==> src/rtl/pe_pkg.sv <==
// Shared definitions for the flexible systolic processing element:
// FSM states, dataflow mode encodings and accumulator range helpers.
package pe_pkg;

    typedef enum logic [2:0] {
        ST_IDLE,
        ST_OS_RUN,
        ST_OS_DRAIN,
        ST_WS_LOAD,
        ST_WS_RUN
    } pe_state_t;

    localparam logic MODE_OS = 1'b0;
    localparam logic MODE_WS = 1'b1;

    function automatic longint acc_max(input int width);
        return (longint'(1) <<< (width - 1)) - longint'(1);
    endfunction

    function automatic longint acc_min(input int width);
        return -(longint'(1) <<< (width - 1));
    endfunction

endpackage

==> src/rtl/pe_mac_sat.sv <==
// Combinational extend-multiply-add with optional clamp to the signed
// accumulator range; shared by the output- and weight-stationary paths.
module pe_mac_sat
    import pe_pkg::*;
#(
    parameter int OPND_BWIDTH = 8,
    parameter int ACC_BWIDTH  = 32,
    parameter bit SATURATE    = 1'b1
) (
    input  logic [OPND_BWIDTH-1:0] i_a,
    input  logic [OPND_BWIDTH-1:0] i_b,
    input  logic [ACC_BWIDTH-1:0]  i_acc,
    input  logic                   i_signed,
    output logic [ACC_BWIDTH-1:0]  o_sum,
    output logic                   o_sat
);
    // One guard bit beyond ACC+1 keeps the clamp direction right when
    // ACC_BWIDTH is only 2*OPND_BWIDTH and a near-max sum meets a big product.
    localparam int SW = ACC_BWIDTH + 2;
    localparam logic signed [SW-1:0] MAX_V = SW'(acc_max(ACC_BWIDTH));
    localparam logic signed [SW-1:0] MIN_V = SW'(acc_min(ACC_BWIDTH));

    logic signed [OPND_BWIDTH:0] w_a_x;
    logic signed [OPND_BWIDTH:0] w_b_x;
    logic signed [SW-1:0]        w_a_w;
    logic signed [SW-1:0]        w_b_w;
    logic signed [SW-1:0]        w_prod;
    logic signed [SW-1:0]        w_acc_w;
    logic signed [SW-1:0]        w_sum;

    assign w_a_x   = {i_signed & i_a[OPND_BWIDTH-1], i_a};
    assign w_b_x   = {i_signed & i_b[OPND_BWIDTH-1], i_b};
    assign w_a_w   = {{(SW-OPND_BWIDTH-1){w_a_x[OPND_BWIDTH]}}, w_a_x};
    assign w_b_w   = {{(SW-OPND_BWIDTH-1){w_b_x[OPND_BWIDTH]}}, w_b_x};
    assign w_prod  = w_a_w * w_b_w;
    assign w_acc_w = {{2{i_acc[ACC_BWIDTH-1]}}, i_acc};
    assign w_sum   = w_acc_w + w_prod;

    // NOTE: both outputs get a default first so no path leaves them unassigned (no latch).
    always_comb begin
        o_sum = w_sum[ACC_BWIDTH-1:0];
        o_sat = 1'b0;
        if (SATURATE) begin
            if (w_sum > MAX_V) begin
                o_sum = MAX_V[ACC_BWIDTH-1:0];
                o_sat = 1'b1;
            end else if (w_sum < MIN_V) begin
                o_sum = MIN_V[ACC_BWIDTH-1:0];
                o_sat = 1'b1;
            end
        end
    end

endmodule

==> src/rtl/pe_flex.sv <==
// Systolic-array cell supporting output-stationary and weight-stationary
// dataflows, with per-operand valids, signed/unsigned MAC and counted drain.
module pe_flex
    import pe_pkg::*;
#(
    parameter int OPND_BWIDTH = 8,
    parameter int ACC_BWIDTH  = 32,
    parameter bit SATURATE    = 1'b1,
    parameter int DRAIN_DEPTH = 3
) (
    input  logic                   CLK,
    input  logic                   RST,
    input  logic                   ROWE,
    input  logic                   COLE,
    input  logic                   START,
    input  logic                   MODE,
    input  logic                   SIGNED_MODE,
    input  logic                   LOAD_W,
    input  logic                   FLUSH,
    input  logic [OPND_BWIDTH-1:0] OPND1_in,
    input  logic                   OPND1_VLD_in,
    input  logic [OPND_BWIDTH-1:0] OPND2_in,
    input  logic                   OPND2_VLD_in,
    input  logic [ACC_BWIDTH-1:0]  ACC_in,
    input  logic                   ACC_VLD_in,
    output logic [OPND_BWIDTH-1:0] OPND1_out,
    output logic                   OPND1_VLD_out,
    output logic [OPND_BWIDTH-1:0] OPND2_out,
    output logic                   OPND2_VLD_out,
    output logic [ACC_BWIDTH-1:0]  ACC_out,
    output logic                   ACC_VLD_out,
    output logic                   SAT_FLAG,
    output logic                   BUSY
);
    localparam int CNT_W = (DRAIN_DEPTH > 0) ? $clog2(DRAIN_DEPTH + 1) : 1;

    pe_state_t              r_state;
    pe_state_t              w_state_next;
    logic                   r_signed;
    logic                   r_w_loaded;
    logic                   r_sat;
    logic [CNT_W-1:0]       r_drain_cnt;
    logic [ACC_BWIDTH-1:0]  r_acc_buf;
    logic [OPND_BWIDTH-1:0] r_w_buf;
    logic [OPND_BWIDTH-1:0] r_opnd1;
    logic                   r_opnd1_vld;
    logic [OPND_BWIDTH-1:0] r_opnd2;
    logic                   r_opnd2_vld;
    logic [ACC_BWIDTH-1:0]  r_acc_out;
    logic                   r_acc_vld;

    logic                   w_en;
    logic                   w_ws_run;
    logic                   w_os_mac;
    logic                   w_ws_mac;
    logic                   w_drain_last;
    logic [OPND_BWIDTH-1:0] w_mac_b;
    logic [ACC_BWIDTH-1:0]  w_mac_acc;
    logic [ACC_BWIDTH-1:0]  w_mac_sum;
    logic                   w_mac_sat;

    assign w_en         = ROWE & COLE;
    assign w_ws_run     = (r_state == ST_WS_RUN);
    assign w_os_mac     = OPND1_VLD_in & OPND2_VLD_in;
    assign w_ws_mac     = OPND1_VLD_in & ACC_VLD_in;
    assign w_drain_last = (r_drain_cnt == CNT_W'(DRAIN_DEPTH));
    assign w_mac_b      = w_ws_run ? r_w_buf : OPND2_in;
    assign w_mac_acc    = w_ws_run ? ACC_in  : r_acc_buf;

    pe_mac_sat #(
        .OPND_BWIDTH (OPND_BWIDTH),
        .ACC_BWIDTH  (ACC_BWIDTH),
        .SATURATE    (SATURATE)
    ) u_mac (
        .i_a      (OPND1_in),
        .i_b      (w_mac_b),
        .i_acc    (w_mac_acc),
        .i_signed (r_signed),
        .o_sum    (w_mac_sum),
        .o_sat    (w_mac_sat)
    );

    always_ff @(posedge CLK) begin
        if (RST)       r_state <= ST_IDLE;
        else if (w_en) r_state <= w_state_next;
    end

    always_comb begin
        w_state_next = r_state;
        case (r_state)
            ST_IDLE:     if (START) w_state_next = (MODE == MODE_WS) ? ST_WS_LOAD : ST_OS_RUN;
            ST_OS_RUN:   if (FLUSH) w_state_next = ST_OS_DRAIN;
            ST_OS_DRAIN: if (w_drain_last) w_state_next = ST_IDLE;
            ST_WS_LOAD: begin
                if (FLUSH)                     w_state_next = ST_IDLE;
                else if (!LOAD_W && r_w_loaded) w_state_next = ST_WS_RUN;
            end
            ST_WS_RUN:   if (FLUSH) w_state_next = ST_IDLE;
            default:     w_state_next = ST_IDLE;
        endcase
    end

    always_ff @(posedge CLK) begin
        if (RST) begin
            r_signed    <= 1'b0;
            r_w_loaded  <= 1'b0;
            r_sat       <= 1'b0;
            r_drain_cnt <= '0;
            r_acc_buf   <= '0;
            r_w_buf     <= '0;
            r_opnd1     <= '0;
            r_opnd1_vld <= 1'b0;
            r_opnd2     <= '0;
            r_opnd2_vld <= 1'b0;
            r_acc_out   <= '0;
            r_acc_vld   <= 1'b0;
        end else if (w_en) begin
            // NOTE: non-blocking defaults here are overridden by any later assignment in the case below.
            r_opnd1_vld <= 1'b0;
            r_opnd2_vld <= 1'b0;
            r_acc_vld   <= 1'b0;
            case (r_state)
                ST_IDLE: begin
                    if (START) begin
                        r_signed <= SIGNED_MODE;
                        r_sat    <= 1'b0;
                        if (MODE == MODE_OS) r_acc_buf  <= '0;
                        else                 r_w_loaded <= 1'b0;
                    end
                end
                ST_OS_RUN: begin
                    r_opnd1     <= OPND1_in;
                    r_opnd1_vld <= OPND1_VLD_in;
                    r_opnd2     <= OPND2_in;
                    r_opnd2_vld <= OPND2_VLD_in;
                    if (w_os_mac) begin
                        r_acc_buf <= w_mac_sum;
                        if (w_mac_sat) r_sat <= 1'b1;
                    end
                    // Drain word 0 is loaded here so it includes a MAC landing with FLUSH.
                    if (FLUSH) begin
                        r_acc_out <= w_os_mac ? w_mac_sum : r_acc_buf;
                        r_acc_vld <= 1'b1;
                    end
                end
                ST_OS_DRAIN: begin
                    if (w_drain_last) begin
                        r_drain_cnt <= '0;
                    end else begin
                        r_acc_out   <= ACC_in;
                        r_acc_vld   <= ACC_VLD_in;
                        r_drain_cnt <= r_drain_cnt + CNT_W'(1);
                    end
                end
                ST_WS_LOAD: begin
                    if (!FLUSH && LOAD_W) begin
                        r_w_buf     <= OPND2_in;
                        r_opnd2     <= r_w_buf;
                        r_opnd2_vld <= 1'b1;
                        r_w_loaded  <= 1'b1;
                    end
                end
                ST_WS_RUN: begin
                    r_opnd1     <= OPND1_in;
                    r_opnd1_vld <= OPND1_VLD_in;
                    if (w_ws_mac) begin
                        r_acc_out <= w_mac_sum;
                        r_acc_vld <= 1'b1;
                        if (w_mac_sat) r_sat <= 1'b1;
                    end
                end
                default: ;
            endcase
        end
    end

    assign OPND1_out     = r_opnd1;
    assign OPND1_VLD_out = r_opnd1_vld;
    assign OPND2_out     = r_opnd2;
    assign OPND2_VLD_out = r_opnd2_vld;
    assign ACC_out       = r_acc_out;
    assign ACC_VLD_out   = r_acc_vld;
    assign SAT_FLAG      = r_sat;
    assign BUSY          = (r_state != ST_IDLE);

endmodule

==> config.mk <==
export PLATFORM = ihp-sg13g2
export DESIGN_NAME = pe_flex
export DESIGN_NICKNAME = d
export VERILOG_FILES = /design/src/rtl/pe_pkg.sv /design/src/rtl/pe_mac_sat.sv /design/src/rtl/pe_flex.sv
export SDC_FILE = /design/constraint.sdc
export NUM_CORES = 1
export LEC_CHECK = 0
export ABC_CLOCK_PERIOD_IN_PS = 5000
export BUFFER_PORTS_ARGS = -buffer_cell sg13g2_buf_2
export CORE_ASPECT_RATIO = 0.6
export CORE_MARGIN = 25
export CORE_UTILIZATION = 45
export CTS_CLUSTER_SIZE = 7
export DETAILED_ROUTE_END_ITERATION = 6
export GPL_ROUTABILITY_DRIVEN = 0
export REMOVE_ABC_BUFFERS = 1
export SYNTH_ARGS = -nofsm -noshare
export SYNTH_HDL_FRONTEND = slang
export SYNTH_HIERARCHICAL = 1
export SYNTH_SLANG_ARGS = --single-unit
export TNS_END_PERCENT = 10
==> constraint.sdc <==
create_clock -name CLK -period 5 [get_ports CLK]
set_clock_uncertainty 0.15 [all_clocks]
set_input_delay 0.25 -clock CLK [delete_from_list [all_inputs] [get_ports CLK]]
set_output_delay 0.25 -clock CLK [all_outputs]
set_load 0.005 [all_outputs]
==> flow_summary.ini, run 1 <==
[logic_synthesis]
post-synth-top-area-fraction_pct = 21.7
yosys-top-cells-area = dfrbpq_1, xnor2_1, o21ai_1
yosysMostFrequentCell = nand2_1
synthFlopType = dfrbpq_1
syn_area_um2 = 22300
ys_types = 41
synth_commonest_cells = nand2_1, o21ai_1, a21oi_1, xnor2_1, nor2_1
syn-mean-instance-area_um2 = 12.7
ys.warnings.count = 4
synth_top_area_cell = dfrbpq_1
synthCells = 1759
yosysSeqAreaShare_pct = 21.7
ys_ff_latch = 99

[clock_network]
clockBufferDepth = 2
clk_pin_slew_worst_paths_ps = 30
cts_tree = built
insertion_delay_ps = 230
cts.sinks = 99
cts_buffers = 17
cts_root_buf = buf_16
htreeDepth = 4

[pwr]
power.leakage_nw = 1550
p_sw_share_pct = 30.2
p_clk_share_pct = 26.4
comb_power_share_pct = 35.6
power_density_nw_per_um2 = 113
p_int_mw = 2.01
power_mw = 2.88
p_sw_uw = 869
seq_power_share_pct = 38.0
worst_ir_drop_vdd_v = 0.00439

[drt]
wl_per_cell_um = 27.0
drt-initial-drc-count = 716
routed_wl_um = 58100
vias = 13300
first_pass_iters = 5
remaining_drc_errors = 0
drt-vias-per-instance = 6.19
final_antenna_net_count = 0

[global_routing]
grt_overflow_total = 0
antenna_found_initial = 0
grt_usage_pct = 9.83
grt_pass1_wl_um = 86900
grt_pass1_vias = 13300
grt_max_degree = 17

[finish]
n_antenna_cell = 0
areaGrowthSynthToFinish_pct = 14.4
final_util_pct = 52.4
fin_area_um2 = 25500
drive_gt1_share_pct = 12.6
fillers = 3001
nNetsFinal = 2200

[placed_design]
portBuffers = 112
dpl_cell_area_um2 = 23700
dp_hpwl_um = 46800
pre_cts_slack_ps = -180

[floorplan]
ioPinCount = 113
core_um2 = 48700
dieArea_um2 = 75100
initial_core_util_pct = 45.8
nWellTaps = 0
fp.dieH_um = 222
die_w_um = 337
num_rows = 45

[outcome]
failed_checks = max-fanout violations
status = finished, violations left

[worst_setup_path]
crit_path_start_kind = flip-flop
cpMostUsedCell = o21ai_1
crit_slowest_cell = o21ai_1
critPathMaxStageDelay_ps = 230
end_kind = flip-flop
worst-setup-path-type = flip-flop to flip-flop
worstPathArrival_ps = 4850
r2r_setup_slack_ps = 80
reg2reg_to = ACC_out[22]$_SDFFE_PP0P_
required_ps = 4940
regToRegStartpoint = r_state[1]$_SDFFE_PP0P_
crit_fanout = 8
reg2regPathDepth = 36

[timing]
drv_slew = 0
max_slew_margin_pct = 67.4
max_freq_ghz = 0.203
drv_fanout = 1
setup_violations = 0
min_period_over_period_pct = 98.3
worst_pin_slew_ps = 817
fin_tns_setup_ps = 0
period_minus_slack_ps = 4920
setup_ws_ps = 82.6
rsz0062_at_grt = true
hold_violations = 0

[job]
cap_viol_max_count = 0

[min_path]
hp-start = RST
whs_path_depth = 2
holdPathEnd = r_drain_cnt[0]$_SDFFE_PP0P_
hold_path_class = input pin to flip-flop
layout make-up:
type / instances / area, um^2 / share of cell area, %
inverters: 70 / 386 / 1.51
multi-input cells: 1446 / 15200 / 59.7
tie cells: 99 / 719 / 2.82
repair buffers: 407 / 3490 / 13.7
clock buffers: 17 / 771 / 3.02
clock inverters: 13 / 70.8 / 0.277
flip-flops and latches: 99 / 4850 / 19.0
routing by layer:
metal / share of wire (%) / routed length (um) / track usage (%) / vias to the layer above
Metal5: 0.31 / 179 / 0 / -
Metal4: 2.9 / 1710 / 0.0984 / 21
Metal3: 53 / 30800 / 19.4 / 356
Metal2: 44 / 25400 / 19.7 / 6141
Metal1: - / - / - / 6806
power by group through the flow:
stage / Clock, mW / Sequential, mW / Combinational [mW]
floorplan: 0 / 1.10 / 0.591
global placement: 0 / 1.10 / 0.884
detailed placement: 0 / 1.11 / 0.899
CTS: 0.772 / 1.10 / 0.934
global route: 0.804 / 1.10 / 1.11
finish: 0.762 / 1.10 / 1.03
critical path: cells and delay by family, from the launching register on:
kind / cells / cell delay (ps)
AO/OA/AOI/OAI: 13 / 1720
XOR/XNOR: 4 / 590
buffers and inverters: 10 / 930
flip-flops: 1 / 200
multiplexers: 1 / 220
AND/OR/NAND/NOR: 8 / 960
through the flow:
step / instances / hold WS (ps)
global placement: 2035 / 137
CTS: 2090 / 6.10
global route: 2151 / 23.9
finish: 2151 / 61.3
detailed placement: 2035 / 142
floorplan: 1714 / 123
worst max path at each step:
stage	start	to	slack [ps]
6_report	r_state[1]$_SDFFE_PP0P_	ACC_out[22]$_SDFFE_PP0P_	80
5_1_grt	r_state[1]$_SDFFE_PP0P_	ACC_out[22]$_SDFFE_PP0P_	-200
4_1_cts	r_state[1]$_SDFFE_PP0P_	ACC_out[4]$_SDFFE_PP0P_	0.4
3_5_place_dp	r_state[1]$_SDFFE_PP0P_	ACC_out[3]$_SDFFE_PP0P_	-180
3_3_place_gp	r_state[1]$_SDFFE_PP0P_	ACC_out[0]$_SDFFE_PP0P_	30
2_1_floorplan	r_state[1]$_SDFFE_PP0P_	ACC_out[0]$_SDFFE_PP0P_	-180
placed cells by master (no fill, tap or decap), types with 28 or more instances in the layout:
master and n:
buf_1 232, nand2_1 211, o21ai_1 198, buf_2 155, xnor2_1 131, a21oi_1 129, nor2_1 120, tiehi 99
dfrbpq_1 98, inv_1 80, a22oi_1 62, nand3_1 60, xor2_1 56, mux2_1 54, nand2b_1 46, and3_1 44
and2_1 39, nor3_2 37, a21o_1 34, nor3_1 33, or2_1 33, a221oi_1 28
sequential cells by signal, indices dropped and copies added, names as in the netlist:
name	flops
r_w_loaded	1
SAT_FLAG	1
r_signed	1
r_drain_cnt	2
OPND2_out	8
r_state	3
r_w_buf	8
ACC_out	32
r_acc_buf	32
OPND2_VLD_out	1
ACC_VLD_out	1
OPND1_VLD_out	1
OPND1_out	8
cells by family (layout without fill, tap and decap cells):
group | count (synthesis) | count (layout) | share of synthesized area, %
xor gates and xnor gates | 187 | 187 | 12.2
other | 1 | 99 | 0.0325
and+or+nand+nor | 737 | 737 | 30.1
DFF | 99 | 99 | 21.7
muxes | 60 | 60 | 4.88
buffers and inverters | 213 | 507 | 10.4
AOI/OAI and AO/OA | 462 | 462 | 20.7
repair_timing:
action | in CTS | in global routing
setup buffers | 25 | 60
resized for setup | 8 | 45
setup endpoints to repair | 62 | 65
pin swaps | 16 | 86
hold buffers | 0 | 1
hold endpoints to repair | 0 | 1
Power figures use the tool's default switching activity.
==> run 2, diff against run 1 <==
Settings changed: PLACE_DENSITY_LB_ADDON set to 0.2.
==> run 2 against run 1 <==
  * Critical path depth rose by 1
  * First-iteration DRC count increased by 0.42%
  * Total power increased by 0.70%
  * Worst hold slack lost 9.4 ps
  * Via count about the same
  * Clock-buffer cell count did not move
  * Sequential power about the same
  * Largest cell class unchanged
  * Wire length fell by 0.50%
  * Flip-flop and latch count is the same
  * The run still ends with max-fanout violations unresolved
==> flow_summary.ini, run 2 (synthesis results as in run 1) <==
[timing]
worst_pin_slew_ps = 576
rsz0062_at_grt = true
min_period_over_period_pct = 96.1
max_freq_ghz = 0.208
whs_ps = 51.9
setup_violations = 0
drv_slew = 0
period_minus_slack_ps = 4810
max_slew_margin_pct = 77.0
drv_fanout = 1
hold_violations = 0

[clock_network]
cts_buffers = 17
insertion_delay_ps = 220
cts_tree = built
htreeDepth = 4
clk_pin_slew_worst_paths_ps = 30
clockBufferDepth = 2
cts.sinks = 99
cts_root_buf = buf_16

[drt]
drt-initial-drc-count = 719
wl_per_cell_um = 26.7
routed_wl_um = 57800
first_pass_iters = 4
remaining_drc_errors = 0
vias = 13300
drt-vias-per-instance = 6.15
final_antenna_net_count = 0

[finish]
nNetsFinal = 2216
drive_gt1_share_pct = 12.5
regArea_um2 = 4850
multi_input_area_um2 = 15200
fillers = 2941
fin_cells = 2167
n_antenna_cell = 0
areaGrowthSynthToFinish_pct = 15.3
layout_common_cells = buf_1, nand2_1, o21ai_1
fin_area_um2 = 25700
layout_commonest_cell = buf_1

[placed_design]
dpl_cell_area_um2 = 24000
portBuffers = 112
dp_hpwl_um = 47600
place_inst = 2063

[worst_setup_path]
crit_slowest_cell = nand4_1
crit_fanout = 8
critPathMaxStageDelay_ps = 210
worst-setup-path-type = flip-flop to flip-flop
end_kind = flip-flop
crit_path_start_kind = flip-flop
required_ps = 4940
cpMostUsedCell = o21ai_1
worstPathArrival_ps = 4740

[min_path]
hold_path_class = input pin to flip-flop

[pwr]
worst_ir_drop_vdd_v = 0.00454
power.leakage_nw = 1550
power_density_nw_per_um2 = 113

[outcome]
failed_checks = max-fanout violations
status = finished, violations left

[floorplan]
num_rows = 45
initial_core_util_pct = 45.8
die_w_um = 337
fp.dieH_um = 222
ioPinCount = 113
core_um2 = 48700
nWellTaps = 0
dieArea_um2 = 75100

[global_routing]
grt_pass1_vias = 13300
antenna_found_initial = 0
grt_overflow_total = 0
grt_usage_pct = 9.86
grt_max_degree = 17
grt_pass1_wl_um = 87100

[job]
cap_viol_max_count = 0
run 2: cell types whose count changed in the layout (fill, tap and decap cells not counted), sizes merged:
cell / change
dlygate4sd3: -1
buf: +17
run 2: area by class of cell:
type	instances	area share (%)
timing repair buffer	423	14.3
sequential	99	18.9
inverter	70	1.49
tie	99	2.79
clock buffer	17	3.00
clock inverter	13	0.275
multi-input combinational	1446	59.3
run 2: power breakdown:
part	total, mW	switching [mW]	internal (mW)
Sequential	1.10	0.00529	1.09
Combinational	1.03	0.600	0.431
Clock	0.777	0.277	0.499
run 2: path summary, 6_finish.rpt:
| check | start | endpoint | slack [ps] | depth (start not counted) |
|---|---|---|---|---|
| setup / recovery | r_state[0]$_SDFFE_PP0P_ | r_acc_buf[27]$_SDFFE_PP0P_ | 190 | 37 |
| hold / removal | SIGNED_MODE | r_signed$_SDFFE_PP0P_ | 50 | 3 |
| setup reg to reg | r_state[0]$_SDFFE_PP0P_ | r_acc_buf[27]$_SDFFE_PP0P_ | 190 | 37 |
| hold reg to reg | OPND1_out[2]$_SDFFE_PP0P_ | OPND1_out[2]$_SDFFE_PP0P_ | 150 | 2 |
run 2: routing by layer:
layer / GRT usage [%] / wire, um / share of wire (%) / vias to the layer above
Metal3: 19.9 / 31300 / 54 / 324
Metal5: 0.0962 / 346 / 0.60 / -
Metal4: 0.0174 / 1290 / 2.2 / 14
Metal2: 19.2 / 24900 / 43 / 6158
Metal1: - / - / - / 6840
run 2: stage by stage:
step / setup TNS [ps] / total power, mW / setup WS, ps / utilization (%)
6_report: 0 / 2.90 / 194 / 52.8
5_1_grt: -2760 / 3.03 / -98.6 / 52.8
4_1_cts: 0 / 2.82 / 0.129 / 51.1
3_5_place_dp: -1120 / 2.02 / -62.9 / 49.2
3_3_place_gp: 0 / 2.01 / 18.2 / 49.2
2_1_floorplan: -6390 / 1.70 / -181 / -
run 2: worst max-delay path, delay by kind of cell, from the launching register on:
kind	cells	cell delay (ps)
simple gates	6	760
compound gates	16	1860
buf+inv	12	1150
xor+xnor	2	370
mux	1	180
flops	1	180
run 2: what timing repair did:
item,in CTS,in global routing
resized for setup,4,53
endpoints found under the setup margin,48,65
hold buffers,0,0
setup buffers,7,69
pin swaps,11,75
==> run 3, diff against run 2 <==
Settings changed: CORE_UTILIZATION 45 to 63.
==> run 3 against run 2 <==
  * The run still ends with max-fanout violations unresolved
  * Die area fell by 24%
  * First-iteration DRC count rose by 70%
  * Via count rose by 4.3%
  * Utilization rose by 21 points
  * Critical endpoint is now ACC_out[3]$_SDFFE_PP0P_
  * Largest power group unchanged
==> flow_summary.ini, run 3 (synthesis results as in run 1) <==
[drt]
wl_metal2_um = 25100
metal3_length_um = 28500
wl_metal4_um = 3030
drt-initial-drc-count = 1221
drt-vias-per-instance = 6.49
wl_per_cell_um = 26.7
vias = 13900
routed_wl_um = 57300
final_antenna_net_count = 0
remaining_drc_errors = 0
first_pass_iters = 5

[placed_design]
place_inst = 1989
dp_hpwl_um = 44900
portBuffers = 112
pre_cts_slack_ps = -106

[clock_network]
htreeDepth = 4
clockBufferDepth = 2
cts_buffers = 17
cts.sinks = 99
insertion_delay_ps = 310
cts_root_buf = buf_8
cts_tree = built
clk_pin_slew_worst_paths_ps = 30

[job]
cap_viol_max_count = 0

[min_path]
hold_path_class = input pin to flip-flop

[floorplan]
core_um2 = 34800
initial_core_util_pct = 64.1
nWellTaps = 0
num_rows = 38
dieArea_um2 = 57400
die_w_um = 293
ioPinCount = 113
fp.dieH_um = 196

[finish]
n_antenna_cell = 0
nNetsFinal = 2193
drive_gt1_share_pct = 12.4
final_util_pct = 73.4
fin_cells = 2144
layout_commonest_cell = buf_1
fillers = 1707
layout_common_cells = buf_1, nand2_1, o21ai_1
areaGrowthSynthToFinish_pct = 14.6

[outcome]
status = finished, violations left
failed_checks = max-fanout violations

[worst_setup_path]
critical-path-top-delay-family = compound AO/OA/AOI/OAI gates
required_ps = 5030
crit_path_start_kind = flip-flop
crit_start = r_state[1]$_SDFFE_PP0P_
worst-setup-path-type = flip-flop to flip-flop
cp.depth = 34
critPathMaxStageDelay_ps = 240
worstPathArrival_ps = 4940
reg2reg_to = ACC_out[3]$_SDFFE_PP0P_
reg2regPathDepth = 34
end_kind = flip-flop
r2r_setup_slack_ps = 90
cpMostUsedCell = o21ai_1
crit_slowest_cell = nand4_1
crit_fanout = 8
cp.buffers_inverters = 7
regToRegStartpoint = r_state[1]$_SDFFE_PP0P_
crit_end = ACC_out[3]$_SDFFE_PP0P_

[timing]
whs_ps = 38.4
hold_violations = 0
drv_fanout = 1
fin_tns_setup_ps = 0
drv_slew = 0
min_period_over_period_pct = 98.1
max_slew_margin_pct = 79.4
max_freq_ghz = 0.204
setup_violations = 0
worst_pin_slew_ps = 518
period_minus_slack_ps = 4910
setup_ws_ps = 94.7

[global_routing]
grt_overflow_total = 0
grt_max_degree = 17
grt_usage_pct = 12.4
grt_pass1_vias = 13300
antenna_found_initial = 0
grt_pass1_wl_um = 85700

[pwr]
power.leakage_nw = 721
power_density_nw_per_um2 = 112
worst_ir_drop_vdd_v = 0.00328
## run 3: cell types whose count changed in the layout (fill, tap and decap cells not counted), sizes merged
cell,change
dlygate4sd3,+11
buf,-34
## run 3: through the flow
stage	instance area [um^2]	power (mW)
6_report	25600	2.86
5_1_grt	25600	2.97
4_1_cts	24500	2.74
3_5_place_dp	23300	1.93
3_3_place_gp	23300	1.91
2_1_floorplan	21100	1.70
## run 3: worst min-delay path by stage
stage / from / endpoint / slack (ps) / cells past startpoint
after floorplan: r_acc_buf[0]$_SDFFE_PP0P_ / r_acc_buf[0]$_SDFFE_PP0P_ / 120 / 2
after global placement: r_acc_buf[22]$_SDFFE_PP0P_ / r_acc_buf[22]$_SDFFE_PP0P_ / 130 / 2
after detailed placement: r_acc_buf[22]$_SDFFE_PP0P_ / r_acc_buf[22]$_SDFFE_PP0P_ / 140 / 2
after CTS: OPND1_in[7] / OPND1_out[7]$_SDFFE_PP0P_ / 10 / 3
after global routing: START / r_state[0]$_SDFFE_PP0P_ / 30 / 3
final: OPND1_in[7] / OPND1_out[7]$_SDFFE_PP0P_ / 40 / 3
## run 3: layer usage
layer / part of all wire [%] / GRT usage, % / vias up
Metal3: 50 / 23.2 / 657
Metal2: 44 / 26.2 / 6424
Metal1: - / - / 6788
Metal5: 1.0 / 0.336 / -
Metal4: 5.3 / 0.149 / 39
## run 3: timing repair
| action | CTS | global route |
|---|---|---|
| setup endpoints to repair | 54 | 65 |
| hold buffers | 11 | 0 |
| gates cloned | 0 | 0 |
| hold endpoints to repair | 11 | 0 |
| pin swaps | 17 | 87 |
| setup buffers | 28 | 86 |
| resized for setup | 7 | 75 |
## run 3: worst register-to-register path: cells and delay by family (launching register included)
family          cells  stage delay (ps)
compound gates     14             1850
xor+xnor            3              550
buf+inv             7              760
flops               1              190
mux                 2              360
simple gates        8              930
## run 3: final cells by class
cell class / instances / area [um^2] / area share, %
Clock buffer: 17 / 749 / 2.93
Tie cell: 99 / 719 / 2.81
Clock inverter: 13 / 70.8 / 0.277
Multi-Input combinational cell: 1446 / 15300 / 59.7
Inverter: 70 / 383 / 1.50
Timing Repair Buffer: 400 / 3530 / 13.8
Sequential cell: 99 / 4850 / 19.0
## run 3: power by group
group	switching [mW]	internal, mW
combinational	0.603	0.403
sequential	0.00506	1.09
clock	0.274	0.487
